==> config.mk <==
export PLATFORM = ihp-sg13g2
export DESIGN_NAME = sram_arbiter
export DESIGN_NICKNAME = d
export VERILOG_FILES = /design/src/rtl/sram_arbiter.sv
export SDC_FILE = /design/constraint.sdc
export NUM_CORES = 1
export LEC_CHECK = 0
export BUFFER_PORTS_ARGS = -buffer_cell sg13g2_buf_2
export CAP_MARGIN = 40
export CORE_ASPECT_RATIO = 2
export CORE_UTILIZATION = 30
export DETAILED_ROUTE_END_ITERATION = 10
export GPL_TIMING_DRIVEN = 1
export PLACE_DENSITY_LB_ADDON = 0.25
export SLEW_MARGIN = 25
export SYNTH_ARGS = -nofsm -noshare
export SYNTH_HDL_FRONTEND = slang
export SYNTH_SLANG_ARGS = --single-unit
==> constraint.sdc <==
create_clock -name clk -period 1.05 [get_ports clk]
set_input_delay 0.2625 -clock clk [delete_from_list [all_inputs] [get_ports clk]]
set_output_delay 0.2625 -clock clk [all_outputs]
set_load 0.02 [all_outputs]
==> src/rtl/sram_arbiter.sv <==
// Round-robin arbiter and access sequencer sharing one asynchronous SRAM among CHANNELS clients.
// Define SRAM_ARB_PRIORITY0_EN to give channel 0 absolute priority over the others.
`timescale 1ns/1ps
module sram_arbiter #(
    parameter int unsigned ADDR_W      = 18,
    parameter int unsigned DATA_W      = 16,
    parameter int unsigned CHANNELS    = 2,
    parameter int unsigned WAIT_CYCLES = 1
) (
    input  logic                       clk,
    input  logic                       reset,
    input  logic [CHANNELS-1:0]        ch_req,
    input  logic [CHANNELS-1:0]        ch_we,
    input  logic [CHANNELS*ADDR_W-1:0] ch_addr,
    input  logic [CHANNELS*DATA_W-1:0] ch_wdata,
    output logic [CHANNELS-1:0]        ch_ack,
    output logic [DATA_W-1:0]          rdata,
    output logic                       busy,
    output logic [ADDR_W-1:0]          address_pins,
    output logic [DATA_W-1:0]          data_pins_out,
    output logic                       data_pins_out_en,
    input  logic [DATA_W-1:0]          data_pins_in,
    output logic                       OE,
    output logic                       WE,
    output logic                       CS
);
    localparam int unsigned GW = (CHANNELS > 1) ? $clog2(CHANNELS) : 1;
    localparam int unsigned CW = 3;

    typedef enum logic [1:0] {IDLE, ACCESS, RECOVER} state_t;

    state_t              state_q, state_d;
    logic [CW-1:0]       cnt_q, cnt_d;
    logic [GW-1:0]       last_grant_q, last_grant_d;
    logic                write_q, write_d;
    logic [CHANNELS-1:0] ack_d;
    logic [DATA_W-1:0]   rdata_d, dout_d;
    logic [ADDR_W-1:0]   addr_d;
    logic                oe_d, we_d, cs_d, out_en_d, busy_d;

    logic [CHANNELS-1:0] rr_req_c;
    logic [GW-1:0]       win_c;
    logic                any_req_c;

`ifdef SRAM_ARB_PRIORITY0_EN
    assign rr_req_c = {ch_req[CHANNELS-1:1], 1'b0};
`else
    assign rr_req_c = ch_req;
`endif
    assign any_req_c = |ch_req;

    // Winner: first requester after last_grant, wrapping; channel 0 overrides in priority mode
    always_comb begin
        logic [GW-1:0] idx;
        logic          found;
        win_c = '0;
        found = 1'b0;
        idx   = '0;
        for (int unsigned i = 1; i <= CHANNELS; i++) begin
            idx = GW'((32'(last_grant_q) + i) % CHANNELS);
            if (!found && rr_req_c[idx]) begin
                win_c = idx;
                found = 1'b1;
            end
        end
`ifdef SRAM_ARB_PRIORITY0_EN
        if (ch_req[0]) win_c = '0;
`endif
    end

    // Next state and next registered pin values
    always_comb begin
        state_d      = state_q;
        cnt_d        = cnt_q;
        last_grant_d = last_grant_q;
        write_d      = write_q;
        ack_d        = '0;
        rdata_d      = rdata;
        addr_d       = address_pins;
        dout_d       = data_pins_out;
        oe_d         = 1'b1;
        we_d         = 1'b1;
        cs_d         = 1'b1;
        out_en_d     = 1'b0;
        unique case (state_q)
            IDLE: begin
                if (any_req_c) begin
                    state_d      = ACCESS;
                    last_grant_d = win_c;
                    cnt_d        = CW'(WAIT_CYCLES);
                    write_d      = ch_we[win_c];
                    addr_d       = ch_addr[32'(win_c)*ADDR_W +: ADDR_W];
                    if (ch_we[win_c]) dout_d = ch_wdata[32'(win_c)*DATA_W +: DATA_W];
                    cs_d         = 1'b0;
                    oe_d         = ch_we[win_c];
                    we_d         = !ch_we[win_c];
                    out_en_d     = ch_we[win_c];
                end
            end
            ACCESS: begin
                cs_d     = 1'b0;
                out_en_d = write_q;
                if (cnt_q == '0) begin
                    state_d             = RECOVER;
                    ack_d[last_grant_q] = 1'b1;
                    if (!write_q) rdata_d = data_pins_in;
                end else begin
                    cnt_d = cnt_q - CW'(1);
                    oe_d  = write_q;
                    we_d  = !write_q;
                end
            end
            RECOVER: state_d = IDLE;
            default: state_d = IDLE;
        endcase
        busy_d = (state_d != IDLE);
    end

    always_ff @(posedge clk or negedge reset) begin
        if (!reset) begin
            state_q          <= IDLE;
            cnt_q            <= '0;
            last_grant_q     <= GW'(CHANNELS - 1);
            write_q          <= 1'b0;
            ch_ack           <= '0;
            rdata            <= '0;
            busy             <= 1'b0;
            address_pins     <= '0;
            data_pins_out    <= '0;
            data_pins_out_en <= 1'b0;
            OE               <= 1'b1;
            WE               <= 1'b1;
            CS               <= 1'b1;
        end else begin
            state_q          <= state_d;
            cnt_q            <= cnt_d;
            last_grant_q     <= last_grant_d;
            write_q          <= write_d;
            ch_ack           <= ack_d;
            rdata            <= rdata_d;
            busy             <= busy_d;
            address_pins     <= addr_d;
            data_pins_out    <= dout_d;
            data_pins_out_en <= out_en_d;
            OE               <= oe_d;
            WE               <= we_d;
            CS               <= cs_d;
        end
    end
endmodule

==> results of run 1 <==
## synth_stat cells, drive strengths merged
master / n / area, um^2
mux2: 52 / 954
dfrbpq: 64 / 3140
nor2b: 2 / 21.8
nand2b: 3 / 27.2
o21ai: 4 / 36.3
nor2: 24 / 174
nand2: 7 / 54.4
a21o: 2 / 25.4
or2: 1 / 10.9
buf: 12 / 122
nand3b: 2 / 25.4
and2: 3 / 27.2
a221oi: 16 / 232
and3: 4 / 50.8
nand4: 1 / 10.9
nor3: 3 / 34.5
a21oi: 5 / 45.4
inv: 36 / 196
## metal layers
layer   vias to the layer above  wire, um  track usage
Metal5                        -         0            0
Metal4                        0        58            0
Metal3                       16      5170       0.0905
Metal2                     1026      7570        0.169
Metal1                     1306         -            -
## cell type report
type                            instances  area (um^2)  share of cell area
Sequential cell                        64         3140               0.398
Timing Repair Buffer                  203         1940               0.246
Inverter                               36          196              0.0249
Multi-Input combinational cell        129         1750               0.222
Clock buffer                           32          858               0.109
## logic make-up (layout without fill, tap and decap cells)
| kind of cell | count (synthesis) | after routing | share of synthesized area |
|---|---|---|---|
| multiplexers | 52 | 52 | 0.184 |
| AO/OA/AOI/OAI | 27 | 27 | 0.0655 |
| flip-flops | 64 | 64 | 0.605 |
| AND/OR/NAND/NOR | 50 | 50 | 0.0844 |
| buffers and inverters | 48 | 271 | 0.0613 |
## power groups by stage
stage | combinational, mW | sequential (mW) | clock, mW
after floorplan | 1.45 | 5.78 | 0
after global placement | 3.47 | 5.25 | 0
after detailed placement | 3.52 | 5.26 | 0
after CTS | 3.54 | 5.25 | 3.40
after global routing | 3.82 | 5.33 | 3.51
final | 3.54 | 5.24 | 3.34
## final timing paths
| kind | start | endpoint | slack [ns] | cells past startpoint |
|---|---|---|---|---|
| worst max-delay path | cnt_q[0] | rdata[0] | 0.05 | 6 |
| min in group asynchronous | reset | data_pins_out[11] | 0.30 | 2 |
| max in group asynchronous | reset | address_pins[14] | 0.38 | 4 |
| worst max register to register | cnt_q[0] | rdata[0] | 0.05 | 6 |
| worst min register to register | data_pins_out[0] | data_pins_out[0] | 0.30 | 2 |
| worst min-delay path | ch_wdata[27] | data_pins_out[11] | 0.15 | 3 |
## stage by stage
step | TNS (ns) | instance area, um^2 | hold slack [ns] | instances
6_report | 0 | 7880 | 0.150 | 464
5_1_grt | -0.0964 | 7880 | 0.124 | 464
4_1_cts | 0 | 7790 | 0.130 | 457
3_5_place_dp | -2.44 | 6910 | 0.290 | 422
3_3_place_gp | -2.03 | 6900 | 0.286 | 421
2_1_floorplan | -0.733 | 5200 | 0.251 | 241
## registers in the layout, summed over array words and instances (netlist names)
signal	count
data_pins_out	16
address_pins	18
OE	1
last_grant_q	1
cnt_q	3
busy	1
CS	1
rdata	16
WE	1
ch_ack	2
state_q	2
data_pins_out_en	1
write_q	1
## tightest hold or removal path: stages
cell and delay (ns):
buf_2 0.06, inv_1 0.03, a221oi_1 0.05
## timing repair
action	in CTS	in global routing
pin swaps	1	8
gates resized for setup	3	6
setup endpoints to repair	15	38
setup buffers	3	7
==> reports/metrics.csv, run 1 <==
metric;value;unit
clockBufferDepth;2;
nWellTaps;0;
synth-seq-area-share;0.605;
ys_ff_latch;64;
crit_chain;nor2_1 > nand2_2 > nor3_2 > buf_8 > buf_8 > mux2_2;
crit_type;reg -> reg;
remaining_drc_errors;0;
clock_sinks;64;
comb_power_share;0.292;
fmax;1000;MHz
yosysWarnings;1;
hold_class;in -> reg;
antenna_found_initial;0;
die_h;221;um
tightest_slew;0.199;ns
dr.pass1.iters;4;
pwr-share-seq;0.432;
fin_ws;0.0529;ns
netlist_area;0.00518;mm^2
cts-root-buf;buf_8;
grt_pass1_wl;18.8;mm
avgViaCountPerCell;5.06;
drt-total-wl;12.8;mm
place_congestion;0.550;
crit_slowest_cell;dfrbpq_1;
ant_nets;0;
critPathArrivalTime;1.17;ns
period_needed;0.997;ns
synth_cell_types;25;
maxCapViolCount;0;
cp_common_cell;buf_8;
grt_overflow;0;
final_common_cell;buf_2;
drive_gt1_frac;0.438;
row_count;48;
post-route-period-util;0.950;
tritoncts;built;
path_delay_family;simple AND/OR/NAND/NOR gates;
num_antenna_cells;0;
path_buf_inv;2;
hpwl;10.4;mm
fin_util;0.469;
ioPinCount;147;
relSlewSlack;0.921;
finalHoldViolCount;0;
required;1.22;ns
final_cell_mix;buf_2 (157), dfrbpq_1 (62), buf_1 (49);
start_util;0.308;
avgSynthCellArea;21.5;um^2
drt-initial-drc-count;65;
grt_max_degree;17;
area_delta_synth_final;52.0;%
grt_usage;0.0630;
dieArea;0.0283;mm^2
rsz0062_at_grt;yes;
p_switching;2.96;mW
skew;0.00387;ns
p_clk_frac;0.275;
core;0.0168;mm^2
cts_buffers;17;
drt-wirelength-per-cell;27.6;um
setup.worst_path.start_class;register;
port_buffers;146;
preCtsSetupSlack;-0.118;ns
path_max_fanout;8;
fin_nets;541;
failed_checks;max-fanout violations;
clock_latency;0.29;ns
total_power;12.1;mW
fillers;1028;
max-vdd-ir-drop;11.0;mV
cellPowerDensity;1540;mW/mm^2
p_sw_frac;0.245;
status;finished, violations left;
drv_slew;0;
crit_path_end_kind;register;
drv_fanout;1;
holdBufCountCts;0;
clkSlewWorstSetupHoldPaths;0.03;ns
cts_max_level;4;
die_width;128;um
first_global_vias;2615;
internal_power;9.16;mW
p_leak;613;nW
syn_nets;331;
cpPeakStageDelay;0.20;ns
num_vias;2348;
setup_viol;0;
syn_inst;241;
No activity file was read; power rests on OpenSTA's default activity.
==> run 2: changes to the inputs <==
CORE_MARGIN = 20   (was unset)
==> reports/metrics.csv, run 2 (synthesized netlist as in run 1, its figures left out) <==
metric;value;unit
critPathArrivalTime;1.16;ns
finalHoldViolCount;0;
drt-metal2-wl;7.30;mm
max-vdd-ir-drop;14.7;mV
whs;0.144;ns
nWellTaps;0;
start_util;0.308;
stdcell_area;0.00790;mm^2
period_needed;0.999;ns
clock_sinks;64;
remaining_drc_errors;0;
final_cell_mix;buf_2 (160), dfrbpq_1 (63), buf_1 (47);
post-route-period-util;0.951;
cellPowerDensity;1540;mW/mm^2
num_antenna_cells;0;
metal4WireLength;33;um
drive_gt1_frac;0.440;
die_width;133;um
p_leak;621;nW
crit_type;reg -> reg;
dieArea;0.0300;mm^2
ant_nets;0;
grt_max_degree;17;
ioPinCount;147;
tritoncts;built;
clockBufferDepth;2;
status;finished, violations left;
grt_pass1_wl;19.5;mm
skew;0.00450;ns
relSlewSlack;0.910;
fillers;987;
drv_slew;0;
required;1.22;ns
cts-root-buf;buf_8;
clkSlewWorstSetupHoldPaths;0.03;ns
core;0.0168;mm^2
final_common_cell;buf_2;
area_delta_synth_final;52.4;%
top_register;address_pins;
fin_ws;0.0512;ns
grt_overflow;0;
grt_usage;0.0621;
reg_top3;address_pins: 18 flops, data_pins_out: 16 flops, rdata: 16 flops;
setup_viol;0;
hold_class;in -> reg;
place_congestion;0.574;
drt-total-wl;13.0;mm
drt-initial-drc-count;77;
cts_buffers;17;
cts_max_level;4;
clock_latency;0.29;ns
preCtsSetupSlack;-0.110;ns
row_count;48;
failed_checks;max-fanout violations;
drt-wirelength-per-cell;28.0;um
hpwl;10.7;mm
placed_area;0.00695;mm^2
wl_metal3;5.69;mm
setup.worst_path.start_class;register;
first_global_vias;2578;
antenna_found_initial;0;
port_buffers;146;
num_vias;2366;
rsz0062_at_grt;yes;
fin_nets;543;
die_h;226;um
drv_fanout;1;
crit_path_end_kind;register;
holdBufCountCts;0;
maxCapViolCount;0;
fmax;1000;MHz
dr.pass1.iters;4;
path_max_fanout;7;
avgViaCountPerCell;5.08;
largest_reg_flops;18;
tightest_slew;0.226;ns
==> run 2: cell types whose count changed in the layout (fill, tap and decap cells not counted), sizes merged <==
cell  previous run  this run
buf            235       237
==> run 2: final cells by class <==
cell class	count	area, um^2	share of cell area
Sequential cell	64	3140	0.397
Inverter	36	196	0.0248
Clock buffer	32	858	0.109
Timing Repair Buffer	205	1960	0.249
Multi-Input combinational cell	129	1740	0.221
==> run 2: path summary, 6_finish.rpt <==
path                                        from          endpoint  slack (ns)  depth (start not counted)
worst max-delay path                  state_q[0]  data_pins_out[0]        0.05                          7
worst min-delay path                ch_wdata[24]  data_pins_out[8]        0.14                          3
worst max register to register        state_q[0]  data_pins_out[0]        0.05                          7
worst min register to register  data_pins_out[9]  data_pins_out[9]        0.29                          2
max in group asynchronous                  reset  data_pins_out[3]        0.52                          2
min in group asynchronous                  reset  data_pins_out[0]        0.23                          1
==> run 2: power breakdown <==
group          switching, mW  internal (mW)
registers              0.353           4.88
clock network          0.900           2.44
logic                   1.73           1.89
total                   2.99           9.20
==> run 2: per-stage QoR <==
| step | cells | total power, mW | util | TNS [ns] |
|---|---|---|---|---|
| final | 466 | 12.2 | 0.470 | 0 |
| after global routing | 466 | 12.8 | 0.470 | -0.0393 |
| after CTS | 459 | 12.3 | 0.466 | 0 |
| after detailed placement | 425 | 8.88 | 0.414 | -2.14 |
| after global placement | 425 | 8.81 | 0.414 | -1.30 |
| after floorplan | 241 | 7.22 | - | -0.733 |
==> run 2: worst max-delay path, cell delays in order (launching register included) <==
cell and delay, ns:
dfrbpq_2 0.20, nor2_2 0.08, buf_2 0.10, nand4_1 0.14
buf_2 0.13, buf_2 0.11, nor2_1 0.08, a221oi_1 0.05
==> run 2: layer usage <==
| metal | track usage | part of all wire | up-vias |
|---|---|---|---|
| Metal1 | - | - | 1313 |
| Metal2 | 0.164 | 0.56 | 1044 |
| Metal3 | 0.0926 | 0.44 | 9 |
| Metal4 | 0 | 0.0025 | 0 |
| Metal5 | 0 | 0 | - |
==> run 2: repair_timing <==
item	in CTS	in global routing
endpoints found under the setup margin	11	26
pin swaps	1	11
gates resized for setup	2	5
setup buffers	2	7
==> run 3: changes to the inputs <==
clock period = 1.3 ns   (was 1.05 ns; I/O delays follow)
==> reports/metrics.csv, run 3 (synthesized netlist as in run 1, its figures left out) <==
metric;value;unit
drt-total-wl;13.1;mm
fmax;855;MHz
path_max_fanout;8;
area_delta_synth_final;44.7;%
maxCapViolCount;0;
port_buffers;146;
r2r-end;data_pins_out[15];
fin_ws;0.130;ns
crit_path_end_kind;register;
setup_viol;0;
rsz0062_at_grt;no;
drv_slew;0;
dr.pass1.iters;4;
first_global_vias;2474;
drv_fanout;1;
r2r_slack;0.13;ns
place_congestion;0.561;
relSlewSlack;0.912;
ant_nets;0;
busiest_layer;Metal2;
ioPinCount;147;
clock_sinks;64;
crit_chain;nand2b_1 > a21oi_1 > o21ai_1 > buf_2 > a221oi_1;
tightest_slew;0.221;ns
whs;0.200;ns
setup_tns;0;ns
grt.metal3_usage;0.0945;
clock_latency;0.30;ns
status;finished, violations left;
p_leak;642;nW
grt_pass1_wl;19.3;mm
grt_usage;0.0628;
min_from;ch_wdata[17];
crit_type;reg -> reg;
core;0.0168;mm^2
drt-initial-drc-count;80;
clockBufferDepth;2;
crit_slowest_cell;dfrbpq_1;
cts_max_level;4;
nWellTaps;0;
drt-wirelength-per-cell;30.8;um
row_count;48;
reg_top3;address_pins: 18 flops, data_pins_out: 16 flops, rdata: 16 flops;
gr-usage-metal4;0.00172;
period_needed;1.17;ns
die_width;133;um
top_register;address_pins;
start_util;0.308;
skew;0.0131;ns
clkSlewWorstSetupHoldPaths;0.03;ns
failed_checks;max-fanout violations;
path_delay_family;compound AO/OA/AOI/OAI gates;
largest_reg_flops;18;
tritoncts;built;
cpPeakStageDelay;0.23;ns
max-vdd-ir-drop;13.5;mV
grt_overflow;0;
crit_cells;5;
hold_end;data_pins_out[1];
required;1.44;ns
grt_max_degree;17;
r2r_start;last_grant_q;
final_common_cell;buf_2;
num_antenna_cells;0;
num_vias;2281;
cts_buffers;17;
setup.worst_path.start_class;register;
antenna_found_initial;0;
remaining_drc_errors;0;
path_buf_inv;1;
hpwl;10.8;mm
holdPathStages;3;
use_metal2;0.163;
die_h;226;um
finalHoldViolCount;0;
rr_worst_depth;5;
drive_gt1_frac;0.439;
critPathArrivalTime;1.31;ns
holdBufCountCts;0;
dieArea;0.0300;mm^2
post-route-period-util;0.900;
avgViaCountPerCell;5.35;
fin_nets;518;
hold_class;in -> reg;
cts-root-buf;buf_8;
final_cell_mix;buf_2 (151), dfrbpq_1 (64), mux2_1 (46);
preCtsSetupSlack;0.0304;ns
cellPowerDensity;1260;mW/mm^2
-- run 3: worst min-delay path, delay by kind of cell --
kind	cells	cell delay [ns]
AO/OA/AOI/OAI	1	0.05
buffers and inverters	2	0.09
-- run 3: where the power goes --
part,switching [mW],internal [mW]
sequential,0.301,3.94
combinational,1.33,1.37
clock,0.687,1.84
-- run 3: what timing repair did --
action | CTS | global route
gates resized for setup | 0 | 1
setup buffers | 0 | 2
endpoints found under the setup margin | 0 | 14
-- run 3: how the worst max path moves through the flow --
stage	start	end	slack (ns)
2_1_floorplan	ch_req[0]	address_pins[10]	0.14
3_3_place_gp	ch_req[1]	data_pins_out[9]	0.07
3_5_place_dp	ch_req[0]	data_pins_out[0]	0.03
4_1_cts	state_q[0]	data_pins_out[8]	0.09
5_1_grt	last_grant_q	data_pins_out[15]	0.03
6_report	last_grant_q	data_pins_out[15]	0.13
-- run 3: through the flow --
stage	std cells	total power, mW	utilization	area [um^2]
after floorplan	241	5.82	-	5180
after global placement	407	6.98	0.400	6730
after detailed placement	407	7.01	0.400	6730
after CTS	424	9.58	0.445	7480
after global routing	426	9.93	0.446	7500
final	426	9.47	0.446	7500
-- run 3: layout make-up --
| cell class | instances | area (um^2) |
|---|---|---|
| clock buffers | 17 | 749 |
| flip-flops and latches | 64 | 3140 |
| repair buffers | 180 | 1680 |
| inverters | 36 | 196 |
| multi-input cells | 129 | 1730 |
| fillers | 995 | 9310 |
-- run 3: layer usage --
metal	up-vias	wire [um]
Metal2	1008	7090
Metal4	0	210
Metal1	1244	-
Metal3	29	5800
Metal5	-	0
